$ cat config.mk
export PLATFORM = asap7
export DESIGN_NAME = iq_decim_tap_line
export DESIGN_NICKNAME = d
export VERILOG_FILES = /design/src/rtl/iq_decim_tap_line.sv
export SDC_FILE = /design/constraint.sdc
export NUM_CORES = 1
export LEC_CHECK = 0
export ABC_AREA = 1
export BUFFER_PORTS_ARGS = -buffer_cell BUFx2_ASAP7_75t_R
export CAP_MARGIN = 20
export CORE_MARGIN = 1
export CORE_UTILIZATION = 51
export CORNER = TC
export CTS_BUF_LIST = BUFx8_ASAP7_75t_R BUFx16f_ASAP7_75t_R
export DETAILED_ROUTE_END_ITERATION = 10
export GPL_TIMING_DRIVEN = 0
export PLACE_DENSITY = 0.82
export SETUP_SLACK_MARGIN = 30.0
export SYNTH_ARGS = -nofsm -noshare
export SYNTH_HDL_FRONTEND = slang
export SYNTH_SLANG_ARGS = --single-unit
$ cat constraint.sdc
# times in ps, capacitances in fF
create_clock -name clk -period 230 [get_ports clk]
set_clock_uncertainty 20 [all_clocks]
set_input_delay 46 -clock clk [delete_from_list [all_inputs] [get_ports clk]]
set_output_delay 46 -clock clk [all_outputs]
set_load 5 [all_outputs]
$ cat src/rtl/iq_decim_tap_line.sv
// Multi-channel decimating tap-delay line: keeps 1 of every DECIM valid samples, exposes last DEPTH per channel.
// Latency: taps_out/shift_pulse update one cycle after an accepted input sample.
// No backpressure: every in_valid is consumed; optional phase_sel port under `TDL_PHASE_SEL_EN.
module iq_decim_tap_line #(
  parameter int DATA_W = 5,
  parameter int DEPTH  = 20,
  parameter int DECIM  = 5,
  parameter int NCH    = 2,
  localparam int PH_W  = (DECIM > 1) ? $clog2(DECIM) : 1,
  localparam int FC_W  = $clog2(DEPTH + 1)
) (
  input  logic                          clk,
  input  logic                          reset,
  input  logic                          clear,
  input  logic                          in_valid,
  input  logic [NCH*DATA_W-1:0]         in_data,
`ifdef TDL_PHASE_SEL_EN
  input  logic [PH_W-1:0]               phase_sel,
`endif
  output logic [NCH*DEPTH*DATA_W-1:0]   taps_out,
  output logic                          shift_pulse,
  output logic [FC_W-1:0]               fill_count,
  output logic                          full,
  output logic [PH_W-1:0]               phase
);

  localparam logic [PH_W-1:0] LAST_PH = PH_W'(DECIM - 1);
  localparam logic [FC_W-1:0] FC_LAST = FC_W'(DEPTH - 1);

  logic [DATA_W-1:0] tap_q [NCH][DEPTH];
  logic [PH_W-1:0]   keep_phase;
  logic              accept;

`ifdef TDL_PHASE_SEL_EN
  // Selected keep phase, clamped into the legal 0..DECIM-1 range
  always_comb begin
    keep_phase = phase_sel;
    if (phase_sel > LAST_PH) keep_phase = LAST_PH;
  end
`else
  assign keep_phase = LAST_PH;
`endif

  // clear wins over a same-cycle valid, so the sample is dropped
  assign accept = in_valid && !clear && (phase == keep_phase);

  // Decimation phase: advances on every valid, wraps after DECIM-1
  always_ff @(posedge clk) begin
    if (reset || clear) begin
      phase <= '0;
    end else if (in_valid) begin
      if (phase >= LAST_PH) phase <= '0;
      else                  phase <= phase + 1'b1;
    end
  end

  // Tap shift: all channels move in lockstep on an accept, oldest falls off
  always_ff @(posedge clk) begin
    if (reset || clear) begin
      for (int c = 0; c < NCH; c++) begin
        for (int k = 0; k < DEPTH; k++) begin
          tap_q[c][k] <= '0;
        end
      end
    end else if (accept) begin
      for (int c = 0; c < NCH; c++) begin
        tap_q[c][0] <= in_data[c*DATA_W +: DATA_W];
        for (int k = 1; k < DEPTH; k++) begin
          tap_q[c][k] <= tap_q[c][k-1];
        end
      end
    end
  end

  // Fill tracking and shift strobe; full is kept in step with fill_count
  always_ff @(posedge clk) begin
    if (reset || clear) begin
      fill_count  <= '0;
      full        <= 1'b0;
      shift_pulse <= 1'b0;
    end else begin
      shift_pulse <= accept;
      if (accept && !full) begin
        fill_count <= fill_count + 1'b1;
        full       <= (fill_count == FC_LAST);
      end
    end
  end

  // Flatten the tap array onto the parallel output bus
  always_comb begin
    taps_out = '0;
    for (int c = 0; c < NCH; c++) begin
      for (int k = 0; k < DEPTH; k++) begin
        taps_out[(c*DEPTH+k)*DATA_W +: DATA_W] = tap_q[c][k];
      end
    end
  end

endmodule
==> impl_metrics.yaml, run 1 <==
status:
  status: "complete, but fails checks"
  violations: "negative setup slack"
finish:
  final_common_cell: "NAND2x2"
  final_cell_mix: "371 x NAND2x2, 332 x BUFx3, 238 x NAND2x1, 212 x BUFx6f, 209 x DFFHQNx1"
  final_area_um2: 244
  drive_gt1_share_pct: 72.6
  nFillCells: 938
  multi_input_area_um2: 79.4
  final_net_count: 1765
  syn2layout_area_growth_pct: 59.4
  antenna-diode-count: 0
  fin_cells: 1895
  regArea_um2: 61.3
  final_core_util_pct: 83.0
drt:
  routed-wl-m3_um: 2520
  dr.pass1.iters: 4
  drtAntennaViolNets: 0
  dr_wl_m4_um: 353
  route.detailed.drc: 0
  vias: 11400
  drtIter0Drc: 128
  wl_per_cell_um: 2.32
  wirelength_um: 4400
  m2_length_um: 1320
  via_per_inst: 6.03
sta:
  slew_headroom_pct: 79.6
  fmax_mhz: 3470
  rsz0062_at_grt: "yes"
  maxSlewViolCount: 0
  hold_viol: 0
  worst_slack_ps: -58.1
  tns_ps: -12004
  finalSetupViolations: 417
  worst_slew_pin_slew_ps: 65.1
  fin_crit_sh_pct: 125
  whs_ps: 7.81
  fin_crit_ps: 288
worst_setup_path:
  r2r-start: "phase[2]"
  reg2reg_depth: 8
  r2r-end: "tap_q[1][7]"
  crit_path_start_kind: "flip-flop"
  crit_fanout: 10
  cp.required_ps: 278
  rrSetupSlack_ps: -58
  worst_setup_path_end_kind: "flip-flop"
  worstSetupPathType: "reg -> reg"
  cp.arrival_ps: 336
synth:
  yosys_warnings: 1
  yosys.area_share.adder_pct: 0
  synth_area_um2: 153
  async_reset_ff_share_pct: 0
  synth_comb_area_leader: "simple AND/OR/NAND/NOR gates"
  ys_types: 20
  synth-xor-area-share_pct: 0.314
  synth-simple-area-share_pct: 45.0
  syn_inst: 1111
  synth_compound_area_share_pct: 0.896
  ys_seq_area_share_pct: 40.0
  synth-seq-cells: 210
  synth_top_flop_cell: "DFFHQNx1"
  syn-num-nets: 1125
  syn_avg_cell_area_um2: 0.138
run:
  max_cap_viol_count: 0
power:
  powerDensity_nw_per_um2: 8640
  ir_drop_mv: 5.51
  switching_power_uw: 465
  p_int_mw: 1.64
  leakagePower_nw: 353
  pwr-share-clk_pct: 43.6
  p_comb_share_pct: 5.0
  seqPwrFrac_pct: 51.4
  sw_frac_of_total_pct: 22.1
  p_total_mw: 2.11
clocking:
  cts_root_buf: "BUFx8"
  htreeDepth: 1
  clkTransAtPathRegs_ps: 16
  cts_tree: "built"
  clock_sinks: 210
  cts_buffer_depth: 3
  clk_latency_ps: 83
  cts_made_buffers: 26
floorplanning:
  core-area_um2: 294
  dieHeight_um: 19.3
  io_pins: 224
  die-area_um2: 373
  initial_core_util_pct: 52.1
  die_w_um: 19.3
  rows: 63
grt:
  grt_pass1_vias: 9021
  grt.overflow.total: 0
  track_usage_pct: 8.93
  grt_pass1_wl_um: 4350
  grt_max_degree: 13
place:
  gp_congestion: 0.538
  placed_cells: 1460
  hpwl_um: 1920
  preCtsSetupSlack_ps: -45.9
  place_area_um2: 174
  portBuffers: 223
min_path:
  hp-class: "in -> reg"
  min_path_cells: 5
  whs_endpoint: "tap_q[1][98]"
  min-delay-start: "in_data[8]"
[worst max path at each step]
stage	from	to	slack (ps)	depth (start not counted)
floorplan	phase[2]	tap_q[0][68]	-28	8
global placement	clear	tap_q[0][3]	-43	8
detailed placement	in_valid	tap_q[1][80]	-46	9
CTS	phase[1]	phase[1]	-42	2
global route	phase[1]	tap_q[1][7]	-61	9
finish	phase[2]	tap_q[1][7]	-58	8
[metal layers]
metal	up-vias	track usage (%)	share of wire, %
M7	-	0	0
M6	0	0	0
M5	2	2.15	4.4
M4	203	3.85	8.0
M3	656	18.8	57
M2	6167	18.6	30
M1	4393	-	-
[cells in the mapped netlist, types with 2 or more instances]
cell      number  area, µm²
NAND2x1      382       33.4
NAND2x2      227       33.1
DFFHQNx1     210       61.2
INVx1        187       8.18
BUFx12f       43       11.3
INVx2         25       1.46
NOR2x1         7      0.612
AOI21x1        6      0.700
NOR2x2         4      0.583
AND3x1         3      0.262
OA21x2         3      0.306
XOR2x2         3      0.481
NAND3x1        2      0.321
NOR3x1         2      0.321
OAI21x1        2      0.233
[cell families after synthesis]
group / count (synthesis)
xor gates and xnor gates: 3
buffers and inverters: 257
AOI/OAI and AO/OA: 12
and+or+nand+nor: 629
DFF: 210
[power groups by stage]
stage	registers [mW]	logic [mW]	clock network (mW)
global route	1.08	0.107	0.953
CTS	1.09	0.0920	0.903
detailed placement	1.12	0.0726	0
floorplan	1.12	0.0619	0
finish	1.08	0.105	0.919
global placement	1.12	0.0726	0
[registers in the layout, summed over array words and instances, names as in the netlist]
register,flops
tap_q,200
fill_count,5
phase,3
full,1
shift_pulse,1
[repair_timing]
action,in CTS,in global routing
setup buffers,16,314
hold buffers,30,3
pin swaps,29,44
hold endpoints to repair,19,3
cloned,10,16
setup endpoints to repair,417,419
resized for setup,91,917
[worst max-delay path: stages, from the launching register on]
cell and delay (ps):
DFFHQNx2 72, BUFx3 29, NOR2x2 13, AND3x4 28
BUFx12f 23, BUFx12f 23, BUFx12f 22, NAND2x1 18
NAND2x2 13
[layout make-up]
type | count | area share (%)
well taps | 126 | 1.51
repair buffers | 612 | 28.4
flip-flops and latches | 210 | 25.1
clock buffers | 34 | 2.44
multi-input cells | 644 | 32.5
inverters | 212 | 5.04
plain buffers | 45 | 4.77
clock inverters | 12 | 0.233
Power figures use the tool's default switching activity.
==> inputs of run 2 (changes only) <==
--- a/config.mk
+++ b/config.mk
@@ -5,16 +5,16 @@
 export SDC_FILE = /design/constraint.sdc
 export NUM_CORES = 1
 export LEC_CHECK = 0
-export ABC_AREA = 1
 export BUFFER_PORTS_ARGS = -buffer_cell BUFx2_ASAP7_75t_R
 export CAP_MARGIN = 20
 export CORE_MARGIN = 1
-export CORE_UTILIZATION = 51
+export CORE_UTILIZATION = 48
 export CORNER = TC
 export CTS_BUF_LIST = BUFx8_ASAP7_75t_R BUFx16f_ASAP7_75t_R
 export DETAILED_ROUTE_END_ITERATION = 10
 export GPL_TIMING_DRIVEN = 0
-export PLACE_DENSITY = 0.82
+export HOLD_SLACK_MARGIN = 8.0
+export PLACE_DENSITY = 0.81
 export SETUP_SLACK_MARGIN = 30.0
 export SYNTH_ARGS = -nofsm -noshare
 export SYNTH_HDL_FRONTEND = slang
==> run 2 against run 1 <==
  * Sequential power is essentially flat
  * Die area shrank 23%
  * The run still ends with negative setup slack unresolved
  * Sequential cell count is the same
  * Synthesized cell count shrank 35%
  * Clock power shrank 9.8%
  * Largest cell class is now registers
  * Combinational power shrank 58%
==> impl_metrics.yaml, run 2 <==
sta:
  tns_ps: -12079
  whs_ps: 17.4
  fmax_mhz: 3430
  hold_viol: 0
  fin_crit_ps: 291
  rsz0062_at_grt: "yes"
  maxSlewViolCount: 0
  finalSetupViolations: 417
  worst_slack_ps: -61.4
  worst_slew_pin_slew_ps: 45.0
  slew_headroom_pct: 85.9
  fin_crit_sh_pct: 127
grt:
  track_usage_pct: 11.6
  grt.overflow.total: 0
  grt_max_degree: 13
  grt_pass1_vias: 8546
  grt_pass1_wl_um: 4360
worst_setup_path:
  worstSetupPathType: "reg -> reg"
  crit_path_start_kind: "flip-flop"
  cp.arrival_ps: 337
  crit_fanout: 7
  cp.required_ps: 275
  worst_setup_path_end_kind: "flip-flop"
floorplanning:
  core-area_um2: 221
  die-area_um2: 288
  initial_core_util_pct: 48.6
  die_w_um: 17.0
  dieHeight_um: 17.0
  rows: 55
  io_pins: 224
synth:
  syn_inst: 726
  yosys-top-cells-area: "DFFHQNx1 57%, AO32x2 14%, AO32x1 9.2%, INVx1 8.5%, BUFx12f 3.2%"
  synth-seq-cells: 210
  synth_top_flop_cell: "DFFHQNx1"
  synth_area_um2: 108
  syn-num-nets: 740
  async_reset_ff_share_pct: 0
  ys_types: 26
  ys_seq_area_share_pct: 56.9
  synth.top_cells.by_count: "210 x DFFHQNx1, 210 x INVx1, 115 x AO32x2, 85 x AO32x1, 44 x BUFx2"
  yosysTopAreaCell: "DFFHQNx1"
  synth_top_area_share_pct: 56.9
  yosys_warnings: 1
  syn_avg_cell_area_um2: 0.148
clocking:
  cts_root_buf: "BUFx8"
  cts_made_buffers: 24
  cts_tree: "built"
  clk_latency_ps: 80
  clock_sinks: 210
  cts_buffer_depth: 3
  htreeDepth: 1
  clkTransAtPathRegs_ps: 16
finish:
  largest-register: "tap_q"
  top_regs: "tap_q (200), fill_count (5), phase (3)"
  final_cell_mix: "269 x BUFx3, 209 x DFFHQNx1, 149 x BUFx6f, 134 x INVx2, 115 x AO32x2"
  drive_gt1_share_pct: 67.2
  nFillCells: 793
  antenna-diode-count: 0
  final_common_cell: "BUFx3"
  largest_reg_flops: 200
  final_net_count: 1230
  syn2layout_area_growth_pct: 58.0
  final_core_util_pct: 76.8
run:
  max_cap_viol_count: 0
place:
  preCtsSetupSlack_ps: -66.3
  hpwl_um: 1710
  gp_congestion: 0.562
  portBuffers: 222
status:
  status: "complete, but fails checks"
  violations: "negative setup slack"
drt:
  via_per_inst: 7.22
  drtAntennaViolNets: 0
  dr.pass1.iters: 4
  vias: 9706
  wl_per_cell_um: 2.44
  wirelength_um: 3280
  drtIter0Drc: 217
  route.detailed.drc: 0
min_path:
  hp-class: "in -> reg"
power:
  powerDensity_nw_per_um2: 11500
  ir_drop_mv: 6.09
  leakagePower_nw: 245
[run 2: cell count changes after synthesis, sizes merged, moves of 3 or more]
| cell | before | now |
|---|---|---|
| NOR2 | 11 | 6 |
| BUF | 45 | 69 |
| AND5 | 0 | 3 |
| XOR2 | 3 | 0 |
| NAND2 | 609 | 2 |
| AOI21 | 6 | 0 |
| AO32 | 0 | 200 |
| OR3 | 0 | 4 |
| OA21 | 3 | 6 |
[run 2: timing repair]
item                                    4_1_cts  5_1_grt
hold endpoints to repair                     14        0
pin swaps                                    53       44
setup buffers                               107       85
endpoints found under the setup margin      417      417
gates resized for setup                     463      202
hold buffers                                 33        0
cloned                                       12        5
[run 2: layout make-up]
type / instances / area (µm²) / area share, %
inverters: 211 / 11.2 / 6.59
clock buffers: 30 / 5.25 / 3.09
well taps: 110 / 3.21 / 1.89
flip-flops and latches: 210 / 61.3 / 36.0
clock inverters: 14 / 0.671 / 0.395
repair buffers: 464 / 50.0 / 29.4
plain buffers: 69 / 9.37 / 5.52
multi-input cells: 236 / 29.0 / 17.1
[run 2: worst paths after layout]
kind	start	to	slack (ps)	cells after the start
max	phase[0]	tap_q[1][90]	-61	8
min	in_data[8]	tap_q[1][98]	17	5
max reg2reg	phase[0]	tap_q[1][90]	-61	8
min reg2reg	tap_q[0][31]	tap_q[0][26]	46	2
[run 2: cells by family after synthesis]
family | count (synthesis) | share of synthesized area, %
flops | 210 | 56.9
simple gates | 24 | 2.17
compound gates | 212 | 24.6
buf+inv | 280 | 16.3
[run 2: routing by layer]
| metal | up-vias | wire, µm | GRT usage, % |
|---|---|---|---|
| M2 | 5174 | 994 | 23.4 |
| M3 | 818 | 1740 | 25.5 |
| M4 | 183 | 398 | 4.14 |
| M1 | 3531 | - | - |
| M7 | - | 0 | 0 |
| M5 | 0 | 149 | 3.26 |
| M6 | 0 | 0 | 0 |
[run 2: critical path: stages (launching register included)]
cell and delay, ps:
DFFHQNx1 61, INVx2 13, OR4x1 43, BUFx6f 22, NOR2x2 16, BUFx6f 22, BUFx12f 20, BUFx12f 22
AO32x2 28
[run 2: report_power, final]
group / internal, mW / total [mW] / leakage (nW) / switching, mW
clock: 0.451 / 0.829 / 7.62 / 0.378
sequential: 1.08 / 1.08 / 45.9 / 0.000336
combinational: 0.0195 / 0.0440 / 192 / 0.0243
[run 2: metrics by stage]
step                power [mW]  std cells  cell area (µm²)
floorplan                 1.14        726              108
global placement          1.15       1058              128
detailed placement        1.15       1058              128
CTS                       1.95       1254              156
global route              1.99       1344              170
finish                    1.96       1344              170
==> inputs of run 3 (changes only) <==
--- a/config.mk
+++ b/config.mk
@@ -7,13 +7,16 @@
 export LEC_CHECK = 0
 export BUFFER_PORTS_ARGS = -buffer_cell BUFx2_ASAP7_75t_R
 export CAP_MARGIN = 20
+export CELL_PAD_IN_SITES_DETAIL_PLACEMENT = 1
+export CELL_PAD_IN_SITES_GLOBAL_PLACEMENT = 2
 export CORE_MARGIN = 1
-export CORE_UTILIZATION = 48
+export CORE_UTILIZATION = 31
 export CORNER = TC
 export CTS_BUF_LIST = BUFx8_ASAP7_75t_R BUFx16f_ASAP7_75t_R
 export DETAILED_ROUTE_END_ITERATION = 10
 export GPL_TIMING_DRIVEN = 0
 export HOLD_SLACK_MARGIN = 8.0
+export MAX_ROUTING_LAYER = M5
 export PLACE_DENSITY = 0.81
 export SETUP_SLACK_MARGIN = 30.0
 export SYNTH_ARGS = -nofsm -noshare
==> run 3 against run 2 <==
  * Count of clock-buffer cells in the layout rose by 3
  * Die area rose by 48%
  * Non-clock buffer count rose by 36
  * Combinational power barely moved
  * Worst setup slack improved by 2.4 ps
  * Via count fell by 1.7%
  * Clock power rose by 9.5%
  * First-iteration DRC count rose by 25%
  * The flow still finishes with violations (negative setup slack)
==> impl_metrics.yaml, run 3 (same netlist as run 2, synthesis figures left out) <==
drt:
  drtAntennaViolNets: 0
  dr.pass1.iters: 6
  via_per_inst: 6.77
  routed-wl-m3_um: 1780
  m2_length_um: 1220
  vias: 9538
  wirelength_um: 3410
  route.detailed.drc: 0
  wl_per_cell_um: 2.42
  drtIter0Drc: 272
  dr_wl_m4_um: 268
floorplanning:
  dieHeight_um: 20.6
  rows: 68
  io_pins: 224
  die_w_um: 20.6
  initial_core_util_pct: 31.5
  core-area_um2: 341
  die-area_um2: 425
finish:
  largest-register: "tap_q"
  antenna-diode-count: 0
  final_core_util_pct: 51.9
  top_regs: "tap_q (200), fill_count (5), phase (3)"
  final_cell_mix: "278 x BUFx3, 210 x DFFHQNx1, 171 x BUFx6f, 147 x INVx2, 115 x AO32x2"
  fin_cells: 1408
  final_net_count: 1268
  drive_gt1_share_pct: 69.3
  final_common_cell: "BUFx3"
  largest_reg_flops: 200
  syn2layout_area_growth_pct: 64.6
sta:
  worst_slack_ps: -59.1
  hold_viol: 0
  slew_headroom_pct: 84.7
  fmax_mhz: 3460
  worst_slew_pin_slew_ps: 48.8
  fin_crit_sh_pct: 126
  finalSetupViolations: 417
  rsz0062_at_grt: "yes"
  fin_crit_ps: 289
  maxSlewViolCount: 0
place:
  hpwl_um: 1990
  preCtsSetupSlack_ps: -69.7
  placed_cells: 1084
  gp_congestion: 0.562
  portBuffers: 222
grt:
  grt_max_degree: 13
  grt.overflow.total: 0
  track_usage_pct: 11.3
  grt_pass1_wl_um: 4780
  grt_pass1_vias: 8684
worst_setup_path:
  crit_fanout: 6
  cp.arrival_ps: 337
  crit_path_start: "phase[0]"
  r2r-start: "phase[0]"
  worstSetupPathType: "reg -> reg"
  crit_path_start_kind: "flip-flop"
  cp.required_ps: 278
  worst_setup_path_end_kind: "flip-flop"
status:
  status: "complete, but fails checks"
  violations: "negative setup slack"
clocking:
  cts_made_buffers: 26
  cts_root_buf: "BUFx8"
  clkTransAtPathRegs_ps: 16
  clock_sinks: 210
  cts_buffer_depth: 3
  htreeDepth: 1
  clk_latency_ps: 83
  cts_tree: "built"
power:
  leakagePower_nw: 261
  ir_drop_mv: 4.02
  powerDensity_nw_per_um2: 11500
min_path:
  hp-class: "in -> reg"
  min-delay-start: "in_data[8]"
run:
  max_cap_viol_count: 0
## run 3: cell types whose count changed in the layout (fill, tap and decap cells not counted), moves of 2 or more
cell,previous run,this run
INVx1,89,74
BUFx2,84,82
BUFx12f,30,34
BUFx6f,149,171
BUFx8,30,32
BUFx3,269,278
BUFx4f,1,3
INVx2,134,147
## run 3: metal layers
layer | track usage [%] | vias up | share of wire (%)
M1 | - | 3607 | -
M2 | 18.1 | 5199 | 36
M3 | 18.9 | 554 | 52
M4 | 2.70 | 178 | 7.9
M5 | 2.46 | 0 | 4.2
M6 | - | 0 | 0
M7 | - | - | 0
## run 3: cell type report
class | instances | area, µm²
well taps | 136 | 3.97
repair buffers | 500 | 54.7
inverters | 211 | 11.4
fillers | 2148 | 164
clock buffers | 33 | 5.92
plain buffers | 69 | 9.87
flip-flops and latches | 210 | 61.2
clock inverters | 13 | 0.904
multi-input cells | 236 | 29.0
## run 3: final timing paths
check                           cells past startpoint            to  slack (ps)
worst min register to register                      2  tap_q[0][34]          43
worst max register to register                      8  tap_q[1][85]         -59
worst min-delay path                                5  tap_q[1][98]          16
worst max-delay path                                8  tap_q[1][85]         -59
## run 3: power by group
group | switching, mW | internal [mW] | leakage, nW
registers | 0.000371 | 1.09 | 45.9
clock network | 0.397 | 0.511 | 8.70
logic | 0.0238 | 0.0196 | 207
## run 3: worst max-delay path: stages (launching register included)
cell and delay (ps):
DFFHQNx1 63, INVx2 13, OR4x1 42, BUFx6f 22
NOR2x2 19, BUFx6f 23, BUFx12f 19, BUFx12f 20
AO32x2 27
## run 3: what timing repair did
action / in CTS / in global routing
hold endpoints to repair: 14 / 0
endpoints found under the setup margin: 417 / 417
pin swaps: 100 / 51
hold buffers: 33 / 0
setup buffers: 131 / 88
gates cloned: 22 / 4
gates resized for setup: 608 / 131
## run 3: per-stage QoR
step | cell area [µm²] | hold WS [ps] | total power, mW | setup TNS, ps
after floorplan | 108 | 32.6 | 1.14 | -12630
after global placement | 129 | 46.4 | 1.15 | -13200
after detailed placement | 129 | 46.8 | 1.15 | -13098
after CTS | 165 | 10.2 | 2.04 | -12078
after global routing | 177 | 11.6 | 2.08 | -15807
final | 177 | 16.1 | 2.04 | -12478
